`config.mk`:
```
export PLATFORM = ihp-sg13g2
export DESIGN_NAME = fb_scanout
export DESIGN_NICKNAME = d
export VERILOG_FILES = /design/src/rtl/fb_scanout.sv
export SDC_FILE = /design/constraint.sdc
export NUM_CORES = 1
export LEC_CHECK = 0
export CAP_MARGIN = 0
export CELL_PAD_IN_SITES_DETAIL_PLACEMENT = 1
export CELL_PAD_IN_SITES_GLOBAL_PLACEMENT = 2
export CORE_ASPECT_RATIO = 1.4
export CORE_MARGIN = 17
export CORE_UTILIZATION = 24
export CTS_CLUSTER_DIAMETER = 150
export DETAILED_ROUTE_END_ITERATION = 12
export DONT_BUFFER_PORTS = 1
export GPL_TIMING_DRIVEN = 0
export PLACE_DENSITY = 0.55
export RECOVER_POWER = 25
export SKIP_LAST_GASP = 1
export SLEW_MARGIN = 20
export SYNTH_ARGS = -nofsm -noshare
export SYNTH_HDL_FRONTEND = slang
export SYNTH_SLANG_ARGS = --single-unit
```
`constraint.sdc`:
```
create_clock -name clk_pix -period 3.3 [get_ports clk_pix]
set_input_delay 0.495 -clock clk_pix [delete_from_list [all_inputs] [get_ports clk_pix]]
set_output_delay 0.495 -clock clk_pix [all_outputs]
set_load 0.05 [all_outputs]
```
`src/rtl/fb_scanout.sv`:
```
// fb_scanout: VGA-style timing generator that pulls RGB565 pixels from an
// upstream frame streamer into a top-left aligned window, paints a border
// colour over the rest of the active area and black during blanking.
module fb_scanout #(
    parameter int H_ACTIVE  = 640,
    parameter int H_FP      = 16,
    parameter int H_SYNC    = 96,
    parameter int H_BP      = 48,
    parameter int V_ACTIVE  = 480,
    parameter int V_FP      = 10,
    parameter int V_SYNC    = 2,
    parameter int V_BP      = 33,
    parameter int FB_WIDTH  = 128,
    parameter int FB_HEIGHT = 128
) (
    input  logic        clk_pix,
    input  logic        reset_n_i,
    input  logic        enable_i,
    input  logic [23:0] base_addr_i,
    input  logic [23:0] border_color_i,
    input  logic        err_clr_i,
    input  logic [15:0] stream_data_i,
    input  logic        stream_preloading_i,
    input  logic        stream_err_underflow_i,
    output logic        stream_start_frame_o,
    output logic [23:0] stream_base_address_o,
    output logic        stream_ena_o,
    output logic        hsync_o,
    output logic        vsync_o,
    output logic        de_o,
    output logic [7:0]  red_o,
    output logic [7:0]  green_o,
    output logic [7:0]  blue_o,
    output logic [15:0] frame_count_o,
    output logic        err_underflow_o,
    output logic        err_late_o
);

    localparam int H_TOTAL = H_ACTIVE + H_FP + H_SYNC + H_BP;
    localparam int V_TOTAL = V_ACTIVE + V_FP + V_SYNC + V_BP;
    localparam int HW      = $clog2(H_TOTAL);
    localparam int VW      = $clog2(V_TOTAL);

    localparam int HS_START = H_ACTIVE + H_FP;
    localparam int HS_END   = HS_START + H_SYNC;
    localparam int VS_START = V_ACTIVE + V_FP;
    localparam int VS_END   = VS_START + V_SYNC;

    localparam logic [HW-1:0] H_LAST  = HW'(H_TOTAL - 1);
    localparam logic [VW-1:0] V_LAST  = VW'(V_TOTAL - 1);
    localparam logic [HW-1:0] H_ACT_C = HW'(H_ACTIVE);
    localparam logic [VW-1:0] V_ACT_C = VW'(V_ACTIVE);
    localparam logic [HW-1:0] FB_W_C  = HW'(FB_WIDTH);
    localparam logic [VW-1:0] FB_H_C  = VW'(FB_HEIGHT);

    typedef enum logic [2:0] {
        ST_DISABLED,
        ST_SYNC,
        ST_PRELOAD,
        ST_RUN,
        ST_SKIP
    } state_t;

    // ------------------------------------------------------------------
    // Raster position
    // ------------------------------------------------------------------
    logic [HW-1:0] h_cnt_reg, h_cnt_next;
    logic [VW-1:0] v_cnt_reg, v_cnt_next;

    // Free-running raster counters; they never stop for enable_i so the
    // monitor keeps a stable sync even while the stream is idle.
    always_comb begin
        h_cnt_next = h_cnt_reg + HW'(1);
        v_cnt_next = v_cnt_reg;
        if (h_cnt_reg == H_LAST) begin
            h_cnt_next = '0;
            if (v_cnt_reg == V_LAST) begin
                v_cnt_next = '0;
            end else begin
                v_cnt_next = v_cnt_reg + VW'(1);
            end
        end
    end

    // Raster counter registers.
    always_ff @(posedge clk_pix or negedge reset_n_i) begin
        if (!reset_n_i) begin
            h_cnt_reg <= '0;
            v_cnt_reg <= '0;
        end else begin
            h_cnt_reg <= h_cnt_next;
            v_cnt_reg <= v_cnt_next;
        end
    end

    logic in_active;
    logic in_window;
    logic h_sync_pos;
    logic v_sync_pos;
    logic at_frame_start;   // first cycle of vertical blanking: request next frame
    logic at_frame_wrap;    // last cycle of the frame: next cycle is (0,0)

    assign in_active  = (h_cnt_reg < H_ACT_C) && (v_cnt_reg < V_ACT_C);
    assign in_window  = (h_cnt_reg < FB_W_C) && (v_cnt_reg < FB_H_C);
    // One extra bit so a sync pulse ending exactly at the total still compares.
    assign h_sync_pos = ({1'b0, h_cnt_reg} >= (HW+1)'(HS_START)) &&
                        ({1'b0, h_cnt_reg} <  (HW+1)'(HS_END));
    assign v_sync_pos = ({1'b0, v_cnt_reg} >= (VW+1)'(VS_START)) &&
                        ({1'b0, v_cnt_reg} <  (VW+1)'(VS_END));
    assign at_frame_start = (h_cnt_reg == '0) && (v_cnt_reg == V_ACT_C);
    assign at_frame_wrap  = (h_cnt_reg == H_LAST) && (v_cnt_reg == V_LAST);

    // ------------------------------------------------------------------
    // Frame sequencing
    // ------------------------------------------------------------------
    state_t state_reg, state_next;
    logic   start_frame;
    logic   enter_run;
    logic   enter_skip;

    // Next-state and frame events. The start request is issued at the top
    // of vertical blanking so the streamer has the whole blanking interval
    // to preload; if it is still preloading when the frame wraps, the frame
    // is skipped rather than shown torn.
    always_comb begin
        state_next  = state_reg;
        start_frame = 1'b0;
        enter_run   = 1'b0;
        enter_skip  = 1'b0;
        if (!enable_i) begin
            state_next = ST_DISABLED;
        end else begin
            case (state_reg)
                ST_DISABLED: begin
                    state_next = ST_SYNC;
                end
                ST_SYNC, ST_RUN, ST_SKIP: begin
                    if (at_frame_start) begin
                        start_frame = 1'b1;
                        state_next  = ST_PRELOAD;
                    end
                end
                ST_PRELOAD: begin
                    if (at_frame_wrap) begin
                        if (!stream_preloading_i) begin
                            enter_run  = 1'b1;
                            state_next = ST_RUN;
                        end else begin
                            enter_skip = 1'b1;
                            state_next = ST_SKIP;
                        end
                    end
                end
                default: begin
                    state_next = ST_DISABLED;
                end
            endcase
        end
    end

    // State register.
    always_ff @(posedge clk_pix or negedge reset_n_i) begin
        if (!reset_n_i) begin
            state_reg <= ST_DISABLED;
        end else begin
            state_reg <= state_next;
        end
    end

    // Pixel pull is combinational so the streamer sees it in the same cycle
    // the pixel is used; gating with enable_i makes a disable take effect
    // immediately rather than one cycle late.
    assign stream_ena_o         = enable_i && (state_reg == ST_RUN) && in_window;
    assign stream_start_frame_o = start_frame;

    // ------------------------------------------------------------------
    // Frame base address and frame counter
    // ------------------------------------------------------------------
    logic [23:0] base_addr_reg;
    logic [15:0] frame_cnt_reg;

    // Base address is captured only with the start request, so software
    // can rewrite base_addr_i at any time without tearing the current frame.
    always_ff @(posedge clk_pix or negedge reset_n_i) begin
        if (!reset_n_i) begin
            base_addr_reg <= '0;
        end else if (start_frame) begin
            base_addr_reg <= base_addr_i;
        end
    end

    // Count frames that were actually displayed from the stream.
    always_ff @(posedge clk_pix or negedge reset_n_i) begin
        if (!reset_n_i) begin
            frame_cnt_reg <= '0;
        end else if (enter_run) begin
            frame_cnt_reg <= frame_cnt_reg + 16'd1;
        end
    end

    assign stream_base_address_o = base_addr_reg;
    assign frame_count_o         = frame_cnt_reg;

    // ------------------------------------------------------------------
    // Sticky error flags: bit 0 underflow, bit 1 late preload
    // ------------------------------------------------------------------
    logic [1:0] err_set;
    logic [1:0] err_reg;
    logic [1:0] err_next;

    assign err_set = {enter_skip, stream_err_underflow_i};

    // A new error event wins over a clear arriving in the same cycle so
    // no event is ever lost.
    generate
        for (genvar gi = 0; gi < 2; gi++) begin : g_err
            assign err_next[gi] = err_set[gi] | (err_reg[gi] & ~err_clr_i);
        end
    endgenerate

    // Sticky error registers.
    always_ff @(posedge clk_pix or negedge reset_n_i) begin
        if (!reset_n_i) begin
            err_reg <= '0;
        end else begin
            err_reg <= err_next;
        end
    end

    assign err_underflow_o = err_reg[0];
    assign err_late_o      = err_reg[1];

    // ------------------------------------------------------------------
    // Video output stage
    // ------------------------------------------------------------------
    logic [7:0] red_next, green_next, blue_next;
    logic [7:0] red_reg, green_reg, blue_reg;
    logic       de_reg, hsync_reg, vsync_reg;

    // Pixel colour: streamed pixels are widened by replicating their MSBs
    // so full-scale 565 maps to full-scale 888; the rest of the active
    // area shows the border colour and blanking is forced to black.
    always_comb begin
        red_next   = '0;
        green_next = '0;
        blue_next  = '0;
        if (stream_ena_o) begin
            red_next   = {stream_data_i[15:11], stream_data_i[15:13]};
            green_next = {stream_data_i[10:5],  stream_data_i[10:9]};
            blue_next  = {stream_data_i[4:0],   stream_data_i[4:2]};
        end else if (in_active) begin
            red_next   = border_color_i[23:16];
            green_next = border_color_i[15:8];
            blue_next  = border_color_i[7:0];
        end
    end

    // Register all video outputs together so they stay aligned, one cycle
    // behind the raster position.
    always_ff @(posedge clk_pix or negedge reset_n_i) begin
        if (!reset_n_i) begin
            de_reg    <= 1'b0;
            hsync_reg <= 1'b0;
            vsync_reg <= 1'b0;
            red_reg   <= '0;
            green_reg <= '0;
            blue_reg  <= '0;
        end else begin
            de_reg    <= in_active;
            hsync_reg <= h_sync_pos;
            vsync_reg <= v_sync_pos;
            red_reg   <= red_next;
            green_reg <= green_next;
            blue_reg  <= blue_next;
        end
    end

    assign de_o    = de_reg;
    assign hsync_o = hsync_reg;
    assign vsync_o = vsync_reg;
    assign red_o   = red_reg;
    assign green_o = green_reg;
    assign blue_o  = blue_reg;

endmodule

```
=== Word-level counts from Yosys, hierarchy flattened ===
Index checks and enable logic that the tools add are counted.
W data, S select, Z words.

* Word-level logic and storage cells: 73
* Memories kept: 0
* Output and inout bits: 71
* Bits in latches: 0
* RAM bits: 0
* ROM bits: 0
* Register bits after elaboration: 92

* Bitwise operators: 5
* Reduce and logical (&&, ||, !) cells: 12
* Shift-type cells: 0
* Add/sub/neg operators: 3
* Muxes and demuxes: 24
* Eq/ne operators: 9
* Divide/modulo/power cells: 0
* $lt $le $gt $ge: 8
* $mul: 0

{| class="wikitable"
|+ Operator list
! kind !! count
|-
| $mux W8 || 6
|-
| $add A10 B1 Y10 const B || 2
|-
| $eq A10 B10 Y1 const B || 2
|-
| $lt A10 B10 Y1 const B || 2
|-
| $lt A10 B8 Y1 const B || 2
|-
| $lt A10 B9 Y1 const B || 2
|-
| $mux W10 || 2
|-
| $add A16 B1 Y16 const B || 1
|-
| $mux W3 || 4
|-
| $mux W1 || 11
|-
| $eq A10 B9 Y1 const B || 1
|-
| $ge A10 B10 Y1 const B || 1
|-
| $ge A10 B9 Y1 const B || 1
|-
| $logic_not A10 Y1 || 1
|-
| $pmux W3 S3 || 1
|-
| $logic_and A1 B1 Y1 || 8
|-
| $eq A3 B2 Y1 const B || 2
|-
| $ne A3 B3 Y1 const B || 2
|-
| $eq A3 B1 Y1 const B || 1
|-
| $eq A3 B3 Y1 const B || 1
|-
| $logic_not A3 Y1 || 1
|-
| $reduce_or A3 Y1 || 1
|-
| $and A1 B1 Y1 || 2
|-
| $or A1 B1 Y1 || 2
|-
| other kinds (2) || 2
|}

=== Longest topological paths before layout ===
Gate-level depths: netlist of run 1.

* Word-level depth: 6
* Gate-level depth with buffers: 8

=== Worst setup path after synthesis of run 1 ===
No wires, ideal clock.

* Path type: input port to output port
* Start point: input enable_i
* End point: output stream_ena_o
* Slack: 1.478 ns
* Data arrival time: 1.327 ns
* Cell stages on the path: 4
* Path buffers: 1
* Required time: 2.805 ns
* Cell sequence: nor2b_1 nand2_1 nor4_2 buf_1

* Cells in the longest elaborated chain, start to end: 2

{| class="wikitable"
|+ Ends and longest elaborated chain
! item !! RTL line !! source
|-
| start: declaration || 18 || <nowiki>input logic enable_i,</nowiki>
|-
| $logic_and A1 B1 Y1 (2 in series) || 173 || <nowiki>assign stream_ena_o = enable_i && (state_reg == ST_RUN) && in_window;</nowiki>
|-
| end: declaration || 27 || <nowiki>output logic stream_ena_o,</nowiki>
|}

No other way between the ends.

=== Final worst setup path of run 1 ===
* Start point: register h_cnt_reg[8]
* End point: output stream_ena_o

* Cells in the longest elaborated chain, start to end: 3

{| class="wikitable"
|+ Ends and longest elaborated chain
! item !! RTL line !! source
|-
| start: declaration || 67 || <nowiki>logic [HW-1:0] h_cnt_reg, h_cnt_next;</nowiki>
|-
| start signal: assignment || 91 || <nowiki>h_cnt_reg <= h_cnt_next;</nowiki>
|-
| $lt A10 B8 Y1 || 104 || <nowiki>assign in_window = (h_cnt_reg < FB_W_C) && (v_cnt_reg < FB_H_C);</nowiki>
|-
| $logic_and A1 B1 Y1 || 104 ||
|-
| $logic_and A1 B1 Y1 || 173 ||
|}

No other way between the ends.

==> flow_results.org, run 1 <==
** Clock network
- CTS-repair resized insts :: 0
- Clock-pin transition on the worst setup and hold timing paths :: 30 ps
- Clock latency at the later pin of the worst-skew pair :: roughly 290 ps
- CTS built an H-tree with a depth of 4.
- Buffer cell driving the clock tree root :: sg13g2_buf_8
- Counting along the longest clock path gives a buffer depth of 2.
- TritonCTS built the clock tree.
- Counting every sink on the clock net gives 92.
- Buffers inserted during post-CTS setup optimization :: 0
- TritonCTS Buffers :: 17
- Post-CTS Hold Buffers :: 0

** Final layout
- The repair_antennas step left the layout with diodes totalling 0.
- Area used by sequential logic in the layout :: around 4500 sq um
- At the end of the flow, the number of nets in the layout was 437.
- Leading cell types in the layout, fill and taps excluded :: 92 x sg13g2_dfrbpq_1, 60 x sg13g2_nand2_1, 26 x sg13g2_mux2_1
- The library cell used most frequently in the layout, excluding fill and tap cells, is sg13g2_dfrbpq_1.
- Area of all placed cells without fillers :: between 7000 and 8000 sq um
- The layout has 2,015 filler cells.
- Fraction of layout cells with a size suffix above 1 :: 0.0678
- Synthesis-to-layout area growth :: 11.5%
- Summing all multi-input logic gate instances after layout gives 2510 sq um.
- Max reg flops :: 24

** Floorplanning
- Die Height :: 238 microns
- The region available for standard cell placement spans ~30,000 sq um.
- Effective utilization at floorplan :: 0.246
- Chip Width :: 180 microns
- # IOs :: 141
- The initialized floorplan defines 53 standard-cell rows.
- The floorplan step defined a die boundary enclosing 42,900 sq um.
- The flow inserted 0 tap cells.

** Placed design
- Port buffering added 0 buffers.
- Post-detail-place hpwl :: 11,400 microns
- Routability congestion estimate :: 0.541
- Cell area reported after detailed placement :: between 7000 and 8000 sq um

** Synth
- Share of synthesized area occupied by flip-flops and latches :: 0.629
- Sorting the synthesized cells by area gives the leading types as sg13g2_dfrbpq_1 63%, sg13g2_mux2_1 6.6%, sg13g2_nand2_1 6.1%.
- Mapped Avg Cell Area :: 21.0 sq um
- Summing every instance area after synthesis gives about 7000 sq um.
- In the synthesized netlist, the number of instances is ~340.
- Post-synthesis register bit count :: 92
- Mapped Nets :: 411
- Warnings, synthesis :: 1
- Top cell type by total area after synthesis :: sg13g2_dfrbpq_1
- Of the post-synthesis cell area, the dominant cell type holds 0.629.
- Count of distinct cell types in the synthesized netlist :: 29

** Job
- Max-cap violations in this run came to 0.

** Timing
- For this run, the top clock speed supported by timing is roughly 0.43 GHz.
- The routed design could run at a clock period as short as about 2300 ps.
- The max-slew violation total from the final report is 0.
- RSZ-0062 raised after global routing :: no
- Transition time at the pin with the least slew margin :: around 460 ps
- Setup violations remaining at the end of the flow were counted as 0.
- Final hold violation count :: 0
- The number of max-fanout violations in the final report came to 1.
- For the final routed database, the setup TNS stands at 0 ps.
- Max Clock Skew :: between 5 and 6 ps
- Measured against its own limit, the worst slew margin works out to 0.816.
- Of the available clock period, the critical path in the final layout requires 0.700.

** Global routing
- Entering global routing, the biggest net connects 93 pins.
- Global routing finished with a remaining overflow of 0.
- Global-route wire length before repair :: 22,400 microns
- In the global route stage, overall resource usage came out at 0.0483.
- The number of global-route vias before repair is 2,654.
- Number of antenna violations at the first check in global routing :: 0

** Power and ir drop
- Reg power frac :: 0.583
- Power Internal :: 0.00224 W
- The share of total power dissipated in the clock network is 0.410.
- LEAKAGE :: 1340 nW
- Power density of the placed cells :: 331 nW/um^2
- Portion of total power attributed to combinational logic :: 0.007
- Summed over all nets, the switching power comes to ~0.00040 W.
- The worst-case IR drop observed on VDD is around 2000 uV.
- Switching power as a share of total power :: 0.150

** Route
- Detail-routed via count per cell :: 6.63
- The first detailed-routing pass took 4 iterations.
- The detailed router placed about 2,400 vias in this run.
- DRC viols :: 0
- DRT iter0 DRCs :: 100
- Dividing the detail-routed wire length by the instance count gives 41.3 microns.
- Remaining number of nets flagged by the antenna check after routing :: 0
- Routed Wire Length :: 15,200 microns

** Critical path
- Walking the worst path, the cells encountered are buf_1, buf_1, or3_1, nor4_2, buf_1, buf_1.
- For the worst setup path, the data arrival time is between 1500 and 2000 ps.
- Buffers and inverters on the worst path :: 4
- In this run the worst path has a maximum fanout of 8.
- Category of the worst setup path launch point :: flop
- CP peak stage delay :: roughly 430 ps
- The setup path with the least slack is of type reg -> out.
- STA classifies the critical path endpoint as an output pin.
- The most numerous cell type found on the critical path is sg13g2_buf_1.
- For this design, the slowest cell found on the critical path is sg13g2_nor4_2.
- Largest delay contributor family on the critical path :: buffers and inverters
- For the worst setup path, the data required time is roughly 2800 ps.

** Hold path
- Type of the most critical hold path :: reg -> reg

** Outcome
- Result of the run :: complete, but fails checks
- The final reports fail on fanout limit.
==> kinds of logic (layout without fill, tap and decap cells) <==
group / Yosys count / in the layout / share of synthesized area
AOI/OAI and AO/OA: 30 / 30 / 0.0435
xor gates and xnor gates: 28 / 28 / 0.0567
buffers and inverters: 20 / 48 / 0.0213
DFF: 92 / 92 / 0.629
muxes: 27 / 27 / 0.0686
and+or+nand+nor: 144 / 144 / 0.181
==> power by group through the flow <==
stage / Sequential [W] / Clock (W) / Combinational [W]
after floorplan: 0.00155 / 0 / 0.0000150
after global placement: 0.00155 / 0 / 0.0000179
after detailed placement: 0.00155 / 0 / 0.0000186
after CTS: 0.00154 / 0.00111 / 0.0000186
after global routing: 0.00154 / 0.00115 / 0.0000209
final: 0.00154 / 0.00108 / 0.0000182
==> cell type report <==
cell class | count | area share
Buffer | 9 | 0.0116
Clock buffer | 17 | 0.0938
Clock inverter | 4 | 0.00273
Inverter | 11 | 0.00749
Multi-Input combinational cell | 229 | 0.314
Sequential cell | 92 | 0.564
Timing Repair Buffer | 7 | 0.00636
==> path summary, 6_finish.rpt <==
path,depth (start not counted),slack [ps],startpoint,endpoint
min,1,300,h_cnt_reg[3]$_DFF_PN0_,h_cnt_reg[3]$_DFF_PN0_
max,6,990,h_cnt_reg[8]$_DFF_PN0_,stream_ena_o
min in group asynchronous,0,310,reset_n_i,green_o[3]$_DFF_PN0_
min reg2reg,1,300,h_cnt_reg[3]$_DFF_PN0_,h_cnt_reg[3]$_DFF_PN0_
max in group asynchronous,0,2940,reset_n_i,stream_base_address_o[1]$_DFFE_PN0P_
max reg2reg,8,1410,h_cnt_reg[0]$_DFF_PN0_,frame_count_o[8]$_DFFE_PN0P_
==> routing by layer <==
metal	global-route usage	part of all wire	routed length, microns	vias up
Metal5	0	0	0	-
Metal4	0	0.0030	46	0
Metal3	0.0732	0.43	6540	5
Metal2	0.126	0.57	8660	1148
Metal1	-	-	-	1292
==> stage by stage <==
step           setup slack (ps)  utilization  total power [W]  hold WS (ps)  cells
6_report                    990        0.274          0.00264           295    369
5_1_grt                     806        0.274          0.00271           265    369
4_1_cts                     929        0.274          0.00267           270    369
3_5_place_dp               1030        0.248          0.00157           292    348
3_3_place_gp               1130        0.246          0.00157           283    341
2_1_floorplan              1480            -          0.00156           271    341
==> synth_stat cells <==
| library cell | count |
|---|---|
| sg13g2_nor3_1 | 8 |
| sg13g2_or3_1 | 1 |
| sg13g2_and3_1 | 3 |
| sg13g2_nor4_1 | 4 |
| sg13g2_and4_1 | 2 |
| sg13g2_dfrbpq_1 | 92 |
| sg13g2_buf_4 | 1 |
| sg13g2_nor4_2 | 3 |
| sg13g2_or2_1 | 2 |
| sg13g2_buf_1 | 5 |
| sg13g2_buf_2 | 2 |
| sg13g2_nand2b_1 | 3 |
| sg13g2_inv_1 | 11 |
| sg13g2_mux2_2 | 1 |
| sg13g2_nand3b_1 | 2 |
| sg13g2_and2_1 | 13 |
| sg13g2_or4_1 | 3 |
| sg13g2_nand4_1 | 10 |
| sg13g2_nor2_1 | 7 |
| sg13g2_xnor2_1 | 24 |
| sg13g2_nor2b_1 | 6 |
| sg13g2_mux2_1 | 26 |
| sg13g2_nand2_1 | 60 |
| sg13g2_buf_8 | 1 |
| sg13g2_nand3_1 | 17 |
| sg13g2_xor2_1 | 4 |
| sg13g2_o21ai_1 | 16 |
| sg13g2_a21o_1 | 11 |
| sg13g2_a21oi_1 | 3 |
Note: power is estimated with default switching activity, not from simulation.
==> run 2: changes to the inputs <==
--- a/config.mk
+++ b/config.mk
@@ -15,7 +15,7 @@
 export DETAILED_ROUTE_END_ITERATION = 12
 export DONT_BUFFER_PORTS = 1
 export GPL_TIMING_DRIVEN = 0
-export PLACE_DENSITY = 0.55
+export PLACE_DENSITY = 0.57
 export RECOVER_POWER = 25
 export SKIP_LAST_GASP = 1
 export SLEW_MARGIN = 20
==> constraint.sdc (replaced) <==
create_clock -name clk_pix -period 1.9 [get_ports clk_pix]
set_input_delay 0.285 -clock clk_pix [delete_from_list [all_inputs] [get_ports clk_pix]]
set_output_delay 0.285 -clock clk_pix [all_outputs]
set_load 0.05 [all_outputs]
==> flow_results.org, run 2 (synthesized netlist as in run 1, its figures left out) <==
** Final layout
- Most frequent standard cell in the layout excluding fill and tap cells :: sg13g2_dfrbpq_1 (unchanged)
- Fraction of layout cells with a size suffix above 1 :: 0.0804 (was 0.0678)
- The number of diodes added for antenna fixing is 0 (unchanged).
- The synthesis-to-layout area growth came to 12.1% (was 11.5%).
- Max reg flops :: 24 (unchanged)
- Nets@finish :: 441 (was 437)
- Area of all placed cells without fillers :: 8030 sq um (was 7990 sq um)
- Leading cell types in the layout, fill and taps excluded :: 92 x sg13g2_dfrbpq_1, 60 x sg13g2_nand2_1, 26 x sg13g2_mux2_1 (unchanged)

** Timing
- Hold WS :: 69.8 ps (was 295 ps)
- The max-slew violation total from the final report was 0 (unchanged).
- Minimum clock period :: 1830 ps
- Max Fclk :: around 0.55 GHz
- The setup-violating endpoint count in the final report came to 0 (unchanged).
- Max Clock Skew :: 18.8 ps (was 5.46 ps)
- The number of max-fanout violations in the final report came to 1 (unchanged).
- Final hold violation count :: 0 (unchanged)
- Dividing the final minimum period by the clock period gives 0.963.
- Headroom to the max-slew limit :: 0.852 (was 0.816)
- RSZ-0062 raised after global routing :: yes (was no)
- The pin slew with the least headroom to its limit came to 372 ps (was 460 ps).

** Floorplanning
- The floorplan die area is 42,900 sq um (unchanged).
- Core region area :: 29,100 sq um (unchanged)
- # IOs :: 141 (unchanged)
- The tap cell instance count was 0 (unchanged).
- The row count is 53 (unchanged).
- The overall die height is 238 microns (unchanged).
- Chip Width :: 180 microns (unchanged)
- The starting density of the core is 0.246 (unchanged).

** Clock network
- Sink Count :: 92 (unchanged)
- The number of levels the H-tree was split into was 4 (unchanged).
- The deepest clock path buffer count came to 2 (unchanged).
- The number of buffers inserted by hold repair at cts is 0 (unchanged).
- The later-pin clock latency in the skew report was 310 ps (was 290 ps).
- The clock tree root driver cell was sg13g2_buf_8 (unchanged).
- Clock-pin transition on the worst setup and hold timing paths :: 30 ps (about the same)
- The CTS buffer count came to 17 (unchanged).
- Clock tree from TritonCTS :: done (unchanged)

** Global routing
- The global route total overflow came to 0 (unchanged).
- Global-route wire length before repair :: 23,200 microns (was 22,400 microns)
- Number of antenna violations at the first check in global routing :: 0 (unchanged)
- The combined global-route utilization of all metal layers was 0.0499 (was 0.0483).
- Via count of the first global-routing pass :: 2,797 (was 2,654)
- The largest net degree at the start of global routing is 93 (unchanged).

** Critical path
- The number of buffers and inverters on the critical path came to 0 (was 4).
- The critical path launch point type was a flop (unchanged).
- The data arrival time of the critical path is 1540 ps (was 1810 ps).
- Kind of end point of the critical path :: output pin (unchanged)
- The biggest fanout along the worst timing path came to 6 (was 8).
- CP peak stage delay :: 320 ps (was 430 ps)
- The required time at the endpoint of the critical path was 1620 ps (was 2800 ps).
- The category of cells accounting for the largest share of critical-path delay was simple AND/OR/NAND/NOR gates (was buffers and inverters).
- The critical path class is reg -> out (unchanged).
- Cell chain of the critical path :: nand4_1, or4_1, nor3_2, nor2b_2 (was buf_1, buf_1, or3_1, nor4_2, buf_1, buf_1)
- CP max-delay cell :: sg13g2_nor2b_2 (was sg13g2_nor4_2)

** Route
- The detailed-route via count is 2,467 (was 2,445).
- Metal3 WL post-DR :: 6920 microns (was 6540 microns)
- Detailed Routing Iterations Pass 1 :: 4 (unchanged)
- DRT iter0 DRCs :: 89 (was 100)
- The per-cell via count in the routed design is 6.61 (was 6.63).
- The wire length the detailed router placed on Metal2 is 8330 microns (was 8660 microns).
- The number of routed nets with antenna violations was 0 (unchanged).
- Routed Wire Length :: 15,400 microns (was 15,200 microns)
- The Metal4 layer wire length in the routed design is 133 microns (was 46 microns).
- The DRC violation count after routing was 0 (unchanged).
- Post-detailed-route wirelength per cell :: 41.3 microns (about the same)

** Power and ir drop
- Relative contribution of the clock network to total power :: 0.411 (was 0.410)
- The static leakage power was 1340 nW (about the same).
- Reg power frac :: 0.582 (was 0.583)
- Power density of the placed cells :: 572 nW/um^2 (was 331 nW/um^2)
- Psw :: 0.000697 W (was 0.000396 W)
- Portion of total power attributed to combinational logic :: 0.007 (about the same)
- Worst-case vdd ir drop :: 4360 uV (was 1990 uV)
- Total power after layout :: 0.00460 W (was 0.00264 W)
- The internal power consumption was 0.00390 W (was 0.00224 W).
- Switching power as a share of total power :: 0.152 (was 0.150)

** Placed design
- Port buffer count :: 0 (unchanged)
- The detailed placement HPWL is 11,300 microns (was 11,400 microns).
- The placer's final routability congestion estimate was 0.567 (was 0.541).
- The area of placed instances was 7220 sq um (unchanged).

** Job
- Number of maximum-capacitance constraint violations :: 0 (unchanged)

** Hold path
- Type of the most critical hold path :: in -> reg (was reg -> reg)

** Outcome
- Result of the run: complete, but fails checks (unchanged).
- Failing checks :: fanout limit (unchanged)
run 2: cell count changes in the layout (fill, tap and decap cells not counted):
cell | before | now
sg13g2_buf_1 | 12 | 13
sg13g2_buf_2 | 2 | 5
sg13g2_nor2b_1 | 6 | 5
sg13g2_nor2b_2 | 0 | 1
sg13g2_nor3_1 | 8 | 7
sg13g2_nor3_2 | 0 | 1
run 2: cell type report:
type	count	area (sq um)
Fill cell	2020	21100
Sequential cell	92	4510
Multi-Input combinational cell	229	2520
Clock buffer	17	749
Buffer	9	92.5
Timing Repair Buffer	11	85.3
Inverter	11	59.9
Clock inverter	4	21.8
run 2: per-stage QoR:
step | setup TNS [ps] | std cells | worst slack (ps) | util
floorplan | 0 | 341 | 443 | -
global placement | 0 | 341 | 83.1 | 0.246
detailed placement | -690 | 348 | -92.0 | 0.248
CTS | 0 | 373 | 11.9 | 0.276
global route | -79.8 | 373 | -79.8 | 0.276
finish | 0 | 373 | 70.0 | 0.276
run 2: power by group through the flow:
stage | sequential, W | clock, W | combinational [W]
after floorplan | 0.00269 | 0 | 0.0000261
after global placement | 0.00270 | 0 | 0.0000319
after detailed placement | 0.00270 | 0 | 0.0000332
after CTS | 0.00267 | 0.00194 | 0.0000330
after global routing | 0.00267 | 0.00202 | 0.0000382
final | 0.00267 | 0.00189 | 0.0000325
run 2: worst register-to-register path: cells and delay by family (launching register included):
family | cells | stage delay, ps
DFF | 1 | 240
muxes | 1 | 180
buffers and inverters | 3 | 500
and+or+nand+nor | 3 | 720
run 2: worst paths after layout:
path,slack [ps],cells past startpoint,start,end
worst min-delay path,70,2,border_color_i[9],green_o[1]$_DFF_PN0_
worst min register to register,290,1,h_cnt_reg[3]$_DFF_PN0_,h_cnt_reg[3]$_DFF_PN0_
worst max-delay path,70,4,v_cnt_reg[5]$_DFFE_PN0P_,stream_start_frame_o
min in group asynchronous,100,0,reset_n_i,stream_base_address_o[17]$_DFFE_PN0P_
max in group asynchronous,1740,0,reset_n_i,stream_base_address_o[6]$_DFFE_PN0P_
worst max register to register,150,7,v_cnt_reg[5]$_DFFE_PN0P_,stream_base_address_o[11]$_DFFE_PN0P_
run 2: repair_timing:
item,in CTS,in global routing
setup buffers,4,0
gates resized for setup,2,2
endpoints found under the setup margin,11,10
pin swaps,2,1
run 2: per-layer routing:
layer,track usage,vias up,share of wire
Metal4,0,0,0.0086
Metal3,0.0780,15,0.45
Metal1,-,1302,-
Metal2,0.127,1150,0.54
Metal5,0,-,0
==> run 3: changes to the inputs <==
==> constraint.sdc (replaced) <==
create_clock -name clk_pix -period 1.5 [get_ports clk_pix]
set_input_delay 0.225 -clock clk_pix [delete_from_list [all_inputs] [get_ports clk_pix]]
set_output_delay 0.225 -clock clk_pix [all_outputs]
set_load 0.05 [all_outputs]
==> flow_results.org, run 3 (synthesized netlist as in run 1, its figures left out) <==
** Outcome
- Result of the run: complete, but fails checks (unchanged).
- Failing checks: fanout limit (unchanged).

** Floorplanning
- The total I/O pin count is 141 (unchanged).
- Core region area :: 29,100 sq um (unchanged)
- The tap cell instance count was 0 (unchanged).
- The overall die height is 238 microns (unchanged).
- The starting density of the core is 0.246 (unchanged).
- The floorplan die area came to 42,900 sq um (unchanged).
- The die boundary width was 180 microns (unchanged).
- The row count was 53 (unchanged).

** Global routing
- GRT Util Overall :: 0.0512 (was 0.0499)
- Sum of overflow across all layers after global routing :: 0 (unchanged)
- Global-route wire length before repair :: 23,800 microns (was 23,200 microns)
- The largest net degree at the start of global routing was 93 (unchanged).
- Number of antenna violations at the first check in global routing :: 0 (unchanged)
- Via count of the first global-routing pass :: 2,871 (was 2,797)

** Final layout
- Most frequent standard cell in the layout excluding fill and tap cells :: sg13g2_dfrbpq_1 (unchanged)
- Max reg flops :: 24 (unchanged)
- Antenna diodes :: 0 (unchanged)
- Synthesis-to-layout area growth :: 25.9% (was 12.1%)
- Leading cell types in the layout, fill and taps excluded: 80 x sg13g2_dfrbpq_1, 60 x sg13g2_nand2_1, 41 x sg13g2_dlygate4sd3_1 (was 92 x sg13g2_dfrbpq_1, 60 x sg13g2_nand2_1, 26 x sg13g2_mux2_1).
- The number of filler instances in the final layout is 1,985 (was 2,020).
- Nets@finish :: 506 (was 441)
- Number of cells in the finished layout apart from fillers :: 438 (was 373)
- Fraction of layout cells with a size suffix above 1 :: 0.130 (was 0.0804)
- The core occupancy in the finished layout came to 0.310 (was 0.276).

** Critical path
- The required time at the endpoint of the critical path is 1270 ps (was 1620 ps).
- Kind of end point of the critical path :: output pin (unchanged)
- The critical path class is reg -> out (unchanged).
- Arrival @ worst endpoint :: 1260 ps (was 1540 ps)
- The depth of the worst register-to-register path came to 8 (was 7).
- Category of the worst setup path launch point :: flop (unchanged)
- Worst-path maximum fanout :: 6 (unchanged)
- Capturing instance or port of the critical path :: stream_start_frame_o (unchanged)
- Worst r2r dst :: frame_count_o[8]$_DFFE_PN0P_ (was stream_base_address_o[11]$_DFFE_PN0P_)
- The source of the critical timing path was v_cnt_reg[0]$_DFFE_PN0P_ (was v_cnt_reg[5]$_DFFE_PN0P_).
- Setup slack of the worst register-to-register path :: 110 ps (was 150 ps)
- The launch instance of the worst register-to-register path was v_cnt_reg[2]$_DFFE_PN0P_ (was v_cnt_reg[5]$_DFFE_PN0P_).

** Clock network
- Clock latency at the later pin of the worst-skew pair :: 310 ps (about the same)
- Clock tree from TritonCTS :: done (unchanged)
- TritonCTS Buffers :: 17 (unchanged)
- Maximum clock insertion buffer count :: 2 (unchanged)
- Sink Count :: 92 (unchanged)
- Buffer cell driving the clock tree root :: sg13g2_buf_8 (unchanged)
- Clock-pin transition on the worst setup and hold timing paths :: 30 ps (about the same)
- H-tree level count :: 4 (unchanged)

** Timing
- The max-slew violation total from the final report is 0 (unchanged).
- Max Clock Skew :: 21.0 ps (was 18.8 ps)
- The setup-violating endpoint count in the final report came to 0 (unchanged).
- The number of max-fanout violations in the final report came to 1 (unchanged).
- Hold WS :: 24.6 ps (was 69.8 ps)
- Transition time at the pin with the least slew margin :: 326 ps (was 372 ps)
- For the finished layout, the period the worst path requires is about 1500 ps.
- Dividing the final minimum period by the clock period gives 0.987.
- Final hold violation count :: 0 (unchanged)
- RSZ-0062 raised after global routing: yes (unchanged).
- Worst setup margin :: 19.2 ps (was 70.0 ps)
- Static timing analysis puts the maximum clock frequency at 0.675 GHz.
- The remaining max-slew budget at the tightest pin was 0.870 (was 0.852).

** Route
- Routed Wire Length :: 16,600 microns (was 15,400 microns)
- Remaining number of nets flagged by the antenna check after routing :: 0 (unchanged)
- The final routed wire length divided by cell count came to 37.8 microns (was 41.3 microns).
- The Metal4 layer wire length in the routed design was 95 microns (was 133 microns).
- Metal3 WL post-DR :: 7060 microns (was 6920 microns)
- Detailed Routing Iterations Pass 1 :: 4 (unchanged)
- Detail-routed via count per cell :: 6.22 (was 6.61)
- The wire length the detailed router placed on Metal2 is 9400 microns (was 8330 microns).
- DRC viols :: 0 (unchanged)
- DRT iter0 DRCs :: 81 (was 89)
- Vias :: 2,724 (was 2,467)

** Power and ir drop
- LEAKAGE :: 1290 nW (was 1340 nW)
- Total power after layout :: 0.00589 W (was 0.00460 W)
- The power density over the cells came to 653 nW/um^2 (was 572 nW/um^2).
- The peak supply drop was 17,200 uV (was 4360 uV).

** Hold path
- Type of the most critical hold path :: in -> reg (unchanged)

** Placed design
- The setup slack after placement came to -463 ps (was -92.0 ps).
- Post-detail-place hpwl :: 11,300 microns (unchanged)
- The number of I/O port buffers is 0 (unchanged).
- The instance count after placement with tap cells included is 348 (unchanged).
- The placer's final routability congestion estimate was 0.567 (unchanged).

** Job
- Number of maximum-capacitance constraint violations :: 0 (unchanged)
-- run 3: changes by cell type in the layout (fill, tap and decap cells not counted), moves of 2 or more --
cell | before | now
sg13g2_dfrbpq_1 | 92 | 80
sg13g2_nor4_2 | 3 | 5
sg13g2_buf_4 | 1 | 5
sg13g2_buf_2 | 5 | 8
sg13g2_dlygate4sd3_1 | 0 | 41
sg13g2_nor4_1 | 4 | 2
sg13g2_buf_1 | 13 | 28
sg13g2_dfrbpq_2 | 0 | 12
-- run 3: worst min path at each step --
| stage | from | endpoint | slack (ps) | cells past startpoint |
|---|---|---|---|---|
| floorplan | h_cnt_reg[3]$_DFF_PN0_ | h_cnt_reg[3]$_DFF_PN0_ | 270 | 1 |
| global placement | h_cnt_reg[3]$_DFF_PN0_ | h_cnt_reg[3]$_DFF_PN0_ | 280 | 1 |
| detailed placement | h_cnt_reg[3]$_DFF_PN0_ | h_cnt_reg[3]$_DFF_PN0_ | 280 | 1 |
| CTS | stream_err_underflow_i | err_reg[0]$_DFF_PN0_ | 0.04 | 1 |
| global route | stream_err_underflow_i | err_reg[0]$_DFF_PN0_ | 3 | 1 |
| finish | stream_err_underflow_i | err_reg[0]$_DFF_PN0_ | 20 | 1 |
-- run 3: report_power, final --
| part | total, W | switching [W] | internal (W) |
|---|---|---|---|
| clock network | 0.00239 | 0.000783 | 0.00160 |
| logic | 0.000110 | 0.0000336 | 0.0000766 |
| registers | 0.00339 | 0.0000731 | 0.00332 |
| total | 0.00589 | 0.000889 | 0.00500 |
-- run 3: cell type report --
class                           count  area [sq um]  area share
Sequential cell                    92          4530       0.502
Multi-Input combinational cell    229          2550       0.283
Timing Repair Buffer               80          1060       0.118
Inverter                           11          59.9     0.00663
Buffer                              5          47.2     0.00523
Clock inverter                      4          21.8     0.00241
Clock buffer                       17           749      0.0830
-- run 3: worst max-delay path, cell delays in order (launching register included) --
cell,delay (ps)
sg13g2_dfrbpq_1,250
sg13g2_nor4_1,190
sg13g2_nand2_1,120
sg13g2_nor3_2,120
sg13g2_nor2b_2,290
-- run 3: per-stage QoR --
step                      area, sq um  TNS, ps
final                            9020        0
after global routing             9020     -359
after CTS                        8280    -95.2
after detailed placement         7220   -14370
after global placement           7170    -6700
after floorplan                  7170        0
-- run 3: metal layers --
metal	vias to the layer above	GRT usage	part of all wire
Metal1	1430	-	-
Metal2	1273	0.133	0.57
Metal3	21	0.0787	0.43
Metal4	0	0	0.0057
Metal5	-	0	0
-- run 3: what timing repair did --
| item | in CTS | in global routing |
|---|---|---|
| pin swaps | 11 | 9 |
| endpoints found under the setup margin | 61 | 49 |
| resized for setup | 27 | 10 |
| setup buffers | 27 | 8 |
| hold endpoints to repair | 1 | 33 |
| gates cloned | 0 | 0 |
| hold buffers | 1 | 40 |
